==> src/rtl/wb_pkg.sv <==
// rtl/wb_pkg.sv - shared widths and write-back request type for wb_arbiter
package wb_pkg;
  localparam int REG_AW_DEF = 5;
  localparam int DATA_W_DEF = 32;

  typedef struct packed {
    logic [REG_AW_DEF-1:0] rd;
    logic [DATA_W_DEF-1:0] data;
  } wb_req_t;
endpackage

==> src/rtl/wb_fifo.sv <==
// rtl/wb_fifo.sv - synchronous FIFO of wb_req_t exposing per-entry valid/rd for hazard tracking
module wb_fifo
  import wb_pkg::*;
#(
  parameter int DEPTH = 4,
  localparam int CW = $clog2(DEPTH + 1),
  localparam int PW = $clog2(DEPTH)
) (
  input  logic                            clk,
  input  logic                            rst,
  input  logic                            push,
  input  wb_req_t                         push_req,
  input  logic                            pop,
  output wb_req_t                         head,
  output logic                            full,
  output logic                            empty,
  output logic [CW-1:0]                   count,
  output logic [DEPTH-1:0]                ent_valid,
  output logic [DEPTH-1:0][REG_AW_DEF-1:0] ent_rd
);

  wb_req_t        mem [DEPTH];
  logic [PW-1:0]  wr_ptr;
  logic [PW-1:0]  rd_ptr;
  logic           do_push;
  logic           do_pop;

  assign full    = (count == CW'(DEPTH));
  assign empty   = (count == '0);
  // full is judged on the pre-edge count, so a pop never frees room for a same-edge push
  assign do_push = push && !full;
  assign do_pop  = pop && !empty;
  assign head    = mem[rd_ptr];

  always_ff @(posedge clk) begin
    if (rst) begin
      wr_ptr <= '0;
      rd_ptr <= '0;
      count  <= '0;
    end else begin
      if (do_push) wr_ptr <= wr_ptr + 1'b1;
      if (do_pop)  rd_ptr <= rd_ptr + 1'b1;
      count <= count + CW'(do_push) - CW'(do_pop);
    end
  end

  always_ff @(posedge clk) begin
    if (do_push) mem[wr_ptr] <= push_req;
  end

  // An entry is live when its distance from the read pointer is below count
  always_comb begin
    for (int i = 0; i < DEPTH; i++) begin
      ent_valid[i] = CW'(PW'(PW'(i) - rd_ptr)) < count;
      ent_rd[i]    = mem[i].rd;
    end
  end

endmodule

==> src/rtl/wb_arbiter.sv <==
// rtl/wb_arbiter.sv - write-back arbiter: load FIFO ahead of ALU, one registered write per cycle
// Optional: WB_ZERO_DISCARD_EN suppresses write_enable for rd==0 and clears pending[0].
module wb_arbiter
  import wb_pkg::*;
#(
  parameter int MEM_FIFO_DEPTH = 4,
  parameter int DATA_W         = DATA_W_DEF,
  parameter int REG_AW         = REG_AW_DEF
) (
  input  logic                 clk,
  input  logic                 rst,
  input  logic                 alu_valid,
  input  logic [REG_AW-1:0]    alu_rd,
  input  logic [DATA_W-1:0]    alu_data,
  output logic                 alu_ready,
  input  logic                 mem_valid,
  input  logic [REG_AW-1:0]    mem_rd,
  input  logic [DATA_W-1:0]    mem_data,
  output logic                 mem_ready,
  output logic [REG_AW-1:0]    rd,
  output logic [DATA_W-1:0]    write_data,
  output logic                 write_enable,
  output logic [2**REG_AW-1:0] pending
);

  localparam int CW = $clog2(MEM_FIFO_DEPTH + 1);

  wb_req_t                                push_req;
  wb_req_t                                head;
  logic                                   fifo_full;
  logic                                   fifo_empty;
  logic [CW-1:0]                          fifo_count;
  logic [MEM_FIFO_DEPTH-1:0]              ent_valid;
  logic [MEM_FIFO_DEPTH-1:0][REG_AW-1:0]  ent_rd;
  logic                                   push;
  logic                                   pop;
  logic                                   head_en;
  logic                                   alu_en;

  assign push_req  = '{rd: mem_rd, data: mem_data};
  assign alu_ready = (fifo_count == '0);
  assign mem_ready = !fifo_full;
  assign push      = mem_valid && !fifo_full && !rst;
  assign pop       = !fifo_empty && !rst;

`ifdef WB_ZERO_DISCARD_EN
  assign head_en = (head.rd != '0);
  assign alu_en  = (alu_rd != '0);
`else
  assign head_en = 1'b1;
  assign alu_en  = 1'b1;
`endif

  wb_fifo #(.DEPTH(MEM_FIFO_DEPTH)) u_fifo (
    .clk       (clk),
    .rst       (rst),
    .push      (push),
    .push_req  (push_req),
    .pop       (pop),
    .head      (head),
    .full      (fifo_full),
    .empty     (fifo_empty),
    .count     (fifo_count),
    .ent_valid (ent_valid),
    .ent_rd    (ent_rd)
  );

  // Queued loads are older than any ALU result, so they always win the port
  always_ff @(posedge clk) begin
    if (rst) begin
      rd           <= '0;
      write_data   <= '0;
      write_enable <= 1'b0;
    end else if (!fifo_empty) begin
      rd           <= head.rd;
      write_data   <= head.data;
      write_enable <= head_en;
    end else if (alu_valid) begin
      rd           <= alu_rd;
      write_data   <= alu_data;
      write_enable <= alu_en;
    end else begin
      write_enable <= 1'b0;
    end
  end

  always_comb begin
    pending = '0;
    for (int i = 0; i < MEM_FIFO_DEPTH; i++) begin
      if (ent_valid[i]) pending[ent_rd[i]] = 1'b1;
    end
`ifdef WB_ZERO_DISCARD_EN
    pending[0] = 1'b0;
`endif
  end

endmodule

==> config.mk <==
export PLATFORM = asap7
export DESIGN_NAME = wb_arbiter
export DESIGN_NICKNAME = d
export VERILOG_FILES = /design/src/rtl/wb_pkg.sv /design/src/rtl/wb_fifo.sv /design/src/rtl/wb_arbiter.sv
export SDC_FILE = /design/constraint.sdc
export NUM_CORES = 1
export LEC_CHECK = 0
export BUFFER_PORTS_ARGS = -buffer_cell BUFx2_ASAP7_75t_R
export CORE_ASPECT_RATIO = 0.5
export CORE_MARGIN = 0.75
export CORE_UTILIZATION = 45
export CORNER = BC
export DETAILED_ROUTE_END_ITERATION = 16
export PLACE_DENSITY = 0.66
export SYNTH_ARGS = -nofsm -noshare
export SYNTH_HDL_FRONTEND = slang
export SYNTH_SLANG_ARGS = --single-unit
==> constraint.sdc <==
# times in ps, capacitances in fF
create_clock -name clk -period 280 [get_ports clk]
set_input_delay 84 -clock clk [delete_from_list [all_inputs] [get_ports clk]]
set_output_delay 84 -clock clk [all_outputs]
set_load 2 [all_outputs]
==> results.md, run 1 <==
- Library cell with the highest instance count after synthesis: INVx1
- Syn-to-layout area delta: 12.2%
- Worst path max stage delay: 48 ps
- Cts hold-fix bufs: 0
- Synth Instances: 1266
- GR peak layer: M2
- Worst setup path start: u_fifo.count[0]
- Via count: 11566
- Largest net degree at the start of global routing: 65
- Die height: 14.5 um
- Total grt overflow: 0
- Pwr dens: 22200 nW/um2
- Final hold vios: 0
- Synthesized area: 151 um2
- Register area share after synthesis: 0.376
- Worst vdd ir: 7570 uV
- Post-synth ARST share: 0
- Worst-skew pair later-pin latency: 59 ps
- Max Root-Sink Buffers: 2
- CTS buffer count: 17
- Remaining antenna violation count after routing: 0
- Reg2Reg Depth: 9
- Crit-path slowest cell: DFFHQNx2
- Worst setup SP type: register
- Final Max Slew Viols: 0
- Initial core utilization: 0.460
- Total Nets Final: 1475
- CP Max Fanout: 11
- Routed WL: 3340 um
- IO buf count: 149
- Total power: 3770 uW
- Synth warn: 1
- Placed cell count: 1487
- GP Congestion: 0.616
- Top FF cell, synth: DFFHQNx1
- Synth unique cells: 31
- CP endpoint kind: primary output
- Levels on crit path: 7
- DR iter-0 viols: 347
- Clock Skew: 4.79 ps
- Router iterations before antenna repair: 4
- Worst Setup Slack, final: -60.0 ps
- Global Route M4 Usage: 0.0266
- Syn nets: 1344
- Post-synth top area share: 0.376
- DIE WIDTH: 27.4 um
- HPWL Detailed: 2260 um
- Post-DR wirelength/cell: 2.19 um
- M4 WL: 286 um
- Layout cell share with drive strength beyond 1: 0.272
- Top cells by area, synth: DFFHQNx1, AO21x1, NOR2x1
- Max frequency: 2940 MHz
- RSZ-0062 raised after global routing: yes
- First-pass GRT wire length: 5230 um
- Finish-stage setup viols: 32
- Crit Reg-Reg Endpoint: write_data[31]
- M3 Wirelength: 1580 um
- Critical-path cell list: INVx2 > OR4x1 > OA211x2 > BUFx6f > AND4x1 > OR3x1 > BUFx3
- Vias in the first global route: 10635
- Hold Path Origin: mem_data[22]
- Max Cap Viol: 0
- M3 usage: 0.203
- Core Region: 328 um2
- Worst-margin pin slew: 146 ps
- Worst slew margin: 0.543
- Fill cell count: 1748
- DRT M2 WL: 1290 um
- Total Routing Usage GR: 0.101
- Top cells by count, synth: INVx1, DFFHQNx1, AO21x1, NOR2x1, OA211x2
- Rows: 47
- H-tree depth: 4
- Worst setup endpoint: pending[9]
- Finished Layout Cells: 1527
- Final Critical Period: 340 ps
- Worst min-delay path category: in2reg
- Worst path buffer plus inverter count: 3
- IO Pins: 150
- DIE AREA: 396 um2
- Period utilization: 1.21
- Synthesized flop and latch total: 195
- Top delay family on crit path: simple AND/OR/NAND/NOR gates
- CTS root buf: BUFx8
- Clk slew on worst S/H paths: 12 ps
- Worst Path Required: 196 ps
- Leak pwr: 0.107 uW
- DRC viols: 0
- Worst R2R Start: u_fifo.count[0]
- Worst R2R Setup Slack: 45 ps
- Worst Path Class, Setup: reg2out
- Largest area contributor in the netlist: DFFHQNx1
- Outcome: finished, violations left
- Diodes inserted: 0
- Drt via density: 7.57
- Avg Inst Size Synth: 0.119 um2
- Crit path DAT: 256 ps
- CTS tree: built
- Failing checks: negative setup slack
- M2 GRT Util: 0.223
- Sink Count: 195
how the worst min path moves through the flow:
| stage | endpoint | slack (ps) | cells past startpoint |
|---|---|---|---|
| after detailed placement | write_data[10] | 48 | 2 |
| after global placement | write_data[10] | 48 | 2 |
| after floorplan | write_data[10] | 46 | 2 |
| final | u_fifo.mem[3][22] | 40 | 2 |
| after global routing | u_fifo.mem[1][14] | 36 | 2 |
| after CTS | u_fifo.mem[0][11] | 37 | 2 |
state kept, by name, summed over array words and instances (netlist names), named ones only:
name           cells
u_fifo.rd_ptr      2
u_fifo.wr_ptr      2
u_fifo.mem       148
write_data        32
rd                 5
u_fifo.count       3
write_enable       1
what timing repair did:
action / 4_1_cts / 5_1_grt
resized for setup: 49 / 1
gates cloned: 5 / 0
pin swaps: 9 / 9
endpoints found under the hold margin: 0 / 0
endpoints found under the setup margin: 33 / 33
setup buffers: 4 / 1
power breakdown:
part	switching [uW]	internal, uW	leakage, uW
Sequential	204	1460	0.0294
Combinational	484	525	0.0704
Clock	428	669	0.00682
Total	1120	2650	0.107
routing by layer:
layer | up-vias | share of wire
M1 | 4530 | -
M2 | 6057 | 0.39
M3 | 784 | 0.47
M4 | 188 | 0.086
M5 | 5 | 0.054
M6 | 2 | 0.0018
M7 | - | 0.00030
cell families (layout without fill, tap and decap cells):
logic type,after synthesis,after routing,share of synthesized area
AND/OR/NAND/NOR,386,386,0.229
AO/OA/AOI/OAI,380,381,0.266
buffers and inverters,303,445,0.126
flip-flops,195,195,0.376
XOR/XNOR,2,2,0.00212
cell type report:
class | count | area (um2) | area share
clock buffers | 25 | 6.59 | 0.0388
inverters | 205 | 9.03 | 0.0532
repair buffers | 209 | 17.5 | 0.103
flip-flops and latches | 195 | 56.9 | 0.336
well taps | 118 | 3.44 | 0.0203
clock inverters | 6 | 0.467 | 0.00275
multi-input cells | 769 | 75.7 | 0.446
cell usage in the layout (no fill, tap or decap), types with 2 or more instances in the layout:
cell type    n
INVx1      201
DFFHQNx1   192
AO21x1     182
NOR2x1     157
BUFx2      124
OA211x2     79
NAND2x1     74
BUFx3       67
AND4x1      42
OAI21x1     39
AO221x1     38
AND3x1      37
OR3x1       29
AND2x2      27
AO32x1      25
BUFx6f      17
BUFx16f     16
AND3x2       9
BUFx4f       6
OA21x2       5
AO21x2       5
INVx3        5
INVx2        4
OR4x1        4
AO22x1       4
BUFx12       3
AND3x4       2
XNOR2x2      2
AOI21x1      2
DFFHQNx2     2
per-stage QoR:
stage	hold WS (ps)	setup slack [ps]	cell area [um2]	util	setup TNS, ps
floorplan	46.0	8.11	151	-	0
global placement	48.1	-2.12	161	0.490	-20.5
detailed placement	48.0	-5.79	161	0.490	-85.9
CTS	36.6	-61.1	170	0.517	-1877
global route	36.1	-67.3	170	0.517	-2059
finish	39.9	-60.0	170	0.517	-1834
No activity file was read; power rests on OpenSTA's default activity.
==> inputs of run 2 (changes only) <==
--- a/config.mk
+++ b/config.mk
@@ -10,8 +10,11 @@
 export CORE_MARGIN = 0.75
 export CORE_UTILIZATION = 45
 export CORNER = BC
+export CTS_BUF_LIST = BUFx8_ASAP7_75t_R
 export DETAILED_ROUTE_END_ITERATION = 16
+export HOLD_SLACK_MARGIN = 2.0
 export PLACE_DENSITY = 0.66
+export SLEW_MARGIN = 20
 export SYNTH_ARGS = -nofsm -noshare
 export SYNTH_HDL_FRONTEND = slang
 export SYNTH_SLANG_ARGS = --single-unit
==> run 2 against run 1 <==
Effect of this change: the flow still finishes with violations (negative setup slack); register-to-register slack hardly changed; worst setup slack better by 6.2 ps; clock power is 33% lower; fmax is 1.9% higher; clock-buffer cell count is 3 lower; critical path type unchanged.
==> results.md, run 2 (synthesis gave the netlist of run 1 again) <==
- Outcome: finished, violations left
- Failing checks: negative setup slack
- Commonest cells after routing, fill and taps aside: INVx1, DFFHQNx1, AO21x1
- Diodes inserted: 0 (unchanged)
- Sw Ratio: 0.311 (+0.0145)
- Cts hold-fix bufs: 0 (unchanged)
- Worst Path Class, Setup: reg2out
- DIE WIDTH: 27.4 um (unchanged)
- Worst-skew pair later-pin latency: 49 ps (-10 ps)
- Worst Setup Slack, final: -53.8 ps (+6.23 ps)
- Sink Count: 195 (unchanged)
- Worst Path Required: 196 ps (about the same)
- Max frequency: 3000 MHz (+1.9%)
- CP Max Fanout: 32 (+21)
- Most common cell after layout, fill and taps aside: INVx1
- GP Congestion: 0.616 (unchanged)
- Worst vdd ir: 5540 uV (-27%)
- Finish-stage setup viols: 32 (unchanged)
- Worst slew margin: 0.542 (-0.000899)
- Max Root-Sink Buffers: 2 (unchanged)
- Via count: 11468 (-0.85%)
- Router iterations before antenna repair: 4 (unchanged)
- Leak pwr: 0.103 uW (-3.3%)
- Clock Power Share: 0.217 (-0.074)
- Largest register FFs: 148 (unchanged)
- Comb power frac: 0.296 (+0.028)
- Core Region: 328 um2 (unchanged)
- M4 WL: 278 um (-2.8%)
- Rows: 47 (unchanged)
- Total Nets Final: 1471 (-0.27%)
- HPWL Detailed: 2260 um (unchanged)
- Pwr dens: 20400 nW/um2 (-8.2%)
- DIE AREA: 396 um2 (unchanged)
- DRC viols: 0 (unchanged)
- Placed cell area: 161 um2 (unchanged)
- Worst setup SP type: register
- Clock Skew: 3.28 ps (-1.51 ps)
- P_int: 2340 uW (-12%)
- Final hold vios: 0 (unchanged)
- Top reg by flops: u_fifo.mem
- Initial core utilization: 0.460 (unchanged)
- Switching power: 1060 uW (-5.3%)
- Final Max Slew Viols: 0 (unchanged)
- CTS root buf: BUFx8
- Drt via density: 7.53 (-0.59%)
- M3 Wirelength: 1560 um (-1.3%)
- Layout cell share with drive strength beyond 1: 0.269 (-0.00278)
- Total Routing Usage GR: 0.100 (-0.000972)
- Period utilization: 1.19 (-0.0223)
- H-tree depth: 4 (unchanged)
- IO buf count: 149 (unchanged)
- DR iter-0 viols: 283 (-18%)
- Clk slew on worst S/H paths: 15 ps (+3 ps)
- Post-DR wirelength/cell: 2.16 um (-1.4%)
- Syn-to-layout area delta: 10.4%
- Finished Core Util: 0.508 (-0.00866)
- CTS tree: built
- Vias in the first global route: 10476 (-1.5%)
- DRT M2 WL: 1290 um (about the same)
- Post-route cell area: 167 um2 (-1.7%)
- Routed WL: 3280 um (-1.6%)
- Worst min-delay path category: reg2reg
- Worst-margin pin slew: 146 ps (+0.288 ps)
- Final Critical Period: 334 ps (-6.23 ps)
- Biggest regs: u_fifo.mem (148), write_data (32), rd (5)
- IO Pins: 150 (unchanged)
- Total grt overflow: 0 (unchanged)
- Crit path DAT: 250 ps (-6 ps)
- Die height: 14.5 um (unchanged)
- Largest net degree at the start of global routing: 65 (unchanged)
- CP endpoint kind: primary output
- Remaining antenna violation count after routing: 0 (unchanged)
- CTS buffer count: 17 (unchanged)
- First-pass GRT wire length: 5170 um (-1.1%)
- RSZ-0062 raised after global routing: yes
- Max Cap Viol: 0 (unchanged)
- Register share of total power: 0.487 (+0.046)
==> run 2: layout make-up <==
class / count / area [um2]
fillers: 1772 / 161
multi-input cells: 769 / 75.9
inverters: 205 / 9.03
clock buffers: 22 / 3.85
flip-flops and latches: 195 / 56.9
repair buffers: 205 / 17.0
well taps: 118 / 3.44
clock inverters: 9 / 0.642
==> run 2: worst max-delay path: stages (launching register included) <==
cell and delay (ps):
DFFHQNx2 49, BUFx6f 16, NAND2x2 6, AND3x1 12, OR3x1 22, BUFx6f 19, AO32x1 27, AO221x1 23
BUFx3 15
==> run 2: path summary, 6_finish.rpt <==
| check | startpoint | end | slack, ps | cells past startpoint |
|---|---|---|---|---|
| max | u_fifo.count[0] | pending[17] | -54 | 8 |
| min | write_data[10] | write_data[10] | 49 | 2 |
| max reg2reg | u_fifo.count[0] | write_data[20] | 44 | 9 |
| min reg2reg | write_data[10] | write_data[10] | 49 | 2 |
==> run 2: what timing repair did <==
action                                  4_1_cts  5_1_grt
setup buffers                                 3        0
gates cloned                                  2        0
pin swaps                                    12        7
endpoints found under the setup margin       33       32
gates resized for setup                      36        8
==> run 2: power groups by stage <==
| stage | Combinational [uW] | Clock (uW) | Sequential (uW) |
|---|---|---|---|
| floorplan | 864 | 0 | 1660 |
| global placement | 980 | 0 | 1690 |
| detailed placement | 989 | 0 | 1690 |
| CTS | 1000 | 749 | 1660 |
| global route | 1050 | 779 | 1670 |
| finish | 1010 | 738 | 1660 |
==> run 2: per-layer routing <==
layer | part of all wire | track usage | vias up
M1 | - | - | 4522
M2 | 0.39 | 0.224 | 6044
M3 | 0.47 | 0.199 | 723
M4 | 0.085 | 0.0277 | 177
M5 | 0.049 | 0.0369 | 2
M6 | 0 | 0 | 0
M7 | 0 | 0 | -
==> run 2: per-stage QoR <==
stage	power (uW)	setup TNS [ps]	instances	worst slack, ps	hold slack, ps
after floorplan	2520	0	1266	8.11	46.0
after global placement	2670	-20.5	1487	-2.12	48.1
after detailed placement	2680	-85.9	1487	-5.79	48.0
after CTS	3410	-1604	1523	-52.2	45.4
after global routing	3500	-1810	1523	-58.9	46.7
final	3400	-1535	1523	-53.8	48.7
==> inputs of run 3 (changes only) <==
--- a/config.mk
+++ b/config.mk
@@ -14,7 +14,6 @@
 export DETAILED_ROUTE_END_ITERATION = 16
 export HOLD_SLACK_MARGIN = 2.0
 export PLACE_DENSITY = 0.66
-export SLEW_MARGIN = 20
 export SYNTH_ARGS = -nofsm -noshare
 export SYNTH_HDL_FRONTEND = slang
 export SYNTH_SLANG_ARGS = --single-unit
==> constraint.sdc (replaced) <==
# times in ps, capacitances in fF
create_clock -name clk -period 350 [get_ports clk]
set_input_delay 105 -clock clk [delete_from_list [all_inputs] [get_ports clk]]
set_output_delay 105 -clock clk [all_outputs]
set_load 2 [all_outputs]
==> run 3 against run 2 <==
Effect of this change: the flow still finishes with violations (negative setup slack); clock-buffer cell count down 4; sequential power down 19%; global-route usage up 0.079 points; sequential share of layout area up 0.44 points; largest cell class unchanged; largest power group unchanged.
==> results.md, run 3 (synthesis gave the netlist of run 1 again) <==
- Crit Reg-Reg Endpoint: u_fifo.mem[2][16]
- Total grt overflow: 0 (unchanged)
- Finish-stage setup viols: 31 (-3.1%)
- Max Cap Viol: 0 (unchanged)
- Leak pwr: 0.101 uW (-1.6%)
- Worst R2R Start: u_fifo.count[1]
- Seq. cell area: 56.9 um2 (about the same)
- Crit-path slowest cell: DFFHQNx2
- CP endpoint kind: primary output
- Post-DR wirelength/cell: 2.22 um (+2.8%)
- Clock Skew: 3.39 ps (+0.112 ps)
- Top reg by flops: u_fifo.mem
- Die height: 14.5 um (unchanged)
- WHS: 49.7 ps (+0.927 ps)
- RSZ-0062 raised after global routing: yes
- Biggest regs: u_fifo.mem (148), write_data (32), rd (5)
- Pre-CTS setup slack: 26.7 ps (+32.5 ps)
- Post-route setup TNS: -176 ps (+1359 ps)
- WHS Endpoint: u_fifo.mem[2][10]
- Finished Core Util: 0.502 (-0.00626)
- DIE WIDTH: 27.4 um (unchanged)
- Worst vdd ir: 5340 uV (-3.6%)
- Worst Path Required: 245 ps (+49 ps)
- Worst R2R Setup Slack: 110 ps (+66 ps)
- Critical-path cell list: INVx2 > OR4x1 > OA211x2 > BUFx6f > AND4x1 > OR3x1 > BUFx3
- Via count: 11439 (-0.25%)
- Clk slew on worst S/H paths: 15 ps (about the same)
- H-tree depth: 4 (unchanged)
- Reg2Reg Depth: 7 (-2)
- First-pass GRT wire length: 5240 um (+1.2%)
- Worst slew margin: 0.400 (-0.143)
- Fill cell count: 1733 (-2.2%)
- Final hold vios: 0 (unchanged)
- DRC viols: 0 (unchanged)
- Vias in the first global route: 10708 (+2.2%)
- Failing checks: negative setup slack
- Diodes inserted: 0 (unchanged)
- Worst-skew pair later-pin latency: 49 ps (about the same)
- Footprint of the multi-input gates: 75.5 um2 (-0.58%)
- Cts hold-fix bufs: 0 (unchanged)
- Outcome: finished, violations left
- Final Critical Period: 359 ps
- Final Max Slew Viols: 0 (unchanged)
- DR iter-0 viols: 367 (+30%)
- Total Nets Final: 1454 (-1.2%)
- GP Congestion: 0.611 (-0.83%)
- Largest register FFs: 148 (unchanged)
- Worst Setup Slack, final: -8.93 ps (+44.9 ps)
- Period utilization: 1.03
- Crit path DAT: 254 ps (+4 ps)
- Remaining antenna violation count after routing: 0 (unchanged)
- Worst min-delay path category: reg2reg
- Max Root-Sink Buffers: 2 (unchanged)
- Rows: 47 (unchanged)
- CP Max Fanout: 12 (-63%)
- Initial core utilization: 0.460 (unchanged)
- Layout cell share with drive strength beyond 1: 0.263 (-0.00626)
- Router iterations before antenna repair: 4 (unchanged)
- Worst Path Class, Setup: reg2out
- HPWL Detailed: 2250 um (-0.30%)
- Pwr dens: 16200 nW/um2 (-21%)
- CTS tree: built
- Drt via density: 7.59 (+0.81%)
- CTS root buf: BUFx8
- Sink Count: 195 (unchanged)
- Most common cell after layout, fill and taps aside: INVx1
- Core Region: 328 um2 (unchanged)
- IO Pins: 150 (unchanged)
- DIE AREA: 396 um2 (unchanged)
- Worst setup SP type: register
- Routed WL: 3340 um (+1.7%)
- CTS buffer count: 17 (unchanged)
- Worst-margin pin slew: 192 ps (+45.7 ps)
- Largest net degree at the start of global routing: 56 (-14%)
- Total Routing Usage GR: 0.101 (+0.000789)
- Worst path max stage delay: 53 ps (+3 ps)
- Worst Hold Path Cells: 2 (unchanged)
- Placed cell count: 1462 (-1.7%)
- Commonest cells after routing, fill and taps aside: INVx1, DFFHQNx1, AO21x1
- Max frequency: 2790 MHz
- Syn-to-layout area delta: 9.00%
- Hold Path Origin: u_fifo.mem[2][10]
- Finished Layout Cells: 1507 (-1.1%)
- IO buf count: 149 (unchanged)
[run 3: worst max path at each step]
stage                          from           to  slack [ps]  cells after the start
floorplan           u_fifo.count[1]  pending[17]          57                      6
global placement    u_fifo.count[0]  pending[22]          31                      7
detailed placement  u_fifo.count[0]  pending[10]          27                      7
CTS                 u_fifo.count[0]   pending[2]          -7                      7
global route        u_fifo.count[0]   pending[2]         -15                      7
finish              u_fifo.count[0]  pending[22]          -9                      7
[run 3: per-stage QoR]
step | instance area [um2] | total power, uW
2_1_floorplan | 151 | 2020
3_3_place_gp | 158 | 2110
3_5_place_dp | 158 | 2120
4_1_cts | 164 | 2670
5_1_grt | 165 | 2750
6_report | 165 | 2670
[run 3: report_power, final]
part	switching (uW)	internal [uW]	total, uW
registers	186	1160	1350
clock network	312	253	565
logic	356	402	759
total	855	1820	2670
[run 3: routing by layer]
metal,wire length (um),part of all wire,global-route usage,vias to the layer above
M7,0,0,0,-
M3,1590,0.48,0.203,790
M1,-,-,-,4489
M5,175,0.052,0.0404,2
M6,0,0,0,0
M4,311,0.093,0.0258,196
M2,1260,0.38,0.222,5962
[run 3: layout make-up]
type / instances / area share
clock buffers: 18 / 0.0191
clock inverters: 14 / 0.00655
inverters: 205 / 0.0549
multi-input cells: 769 / 0.458
flip-flops and latches: 195 / 0.346
well taps: 118 / 0.0209
repair buffers: 188 / 0.0949
[run 3: what timing repair did]
action / in CTS / in global routing
cloned: 5 / 1
gates resized for setup: 49 / 5
pin swaps: 3 / 1
setup buffers: 5 / 2
setup endpoints to repair: 32 / 32
hold endpoints to repair: 0 / 0
[run 3: worst max-delay path: cells and delay by family, from the launching register on]
kind	cells	cell delay, ps
AO/OA/AOI/OAI	1	37
buffers and inverters	3	46
flip-flops	1	53
AND/OR/NAND/NOR	3	65
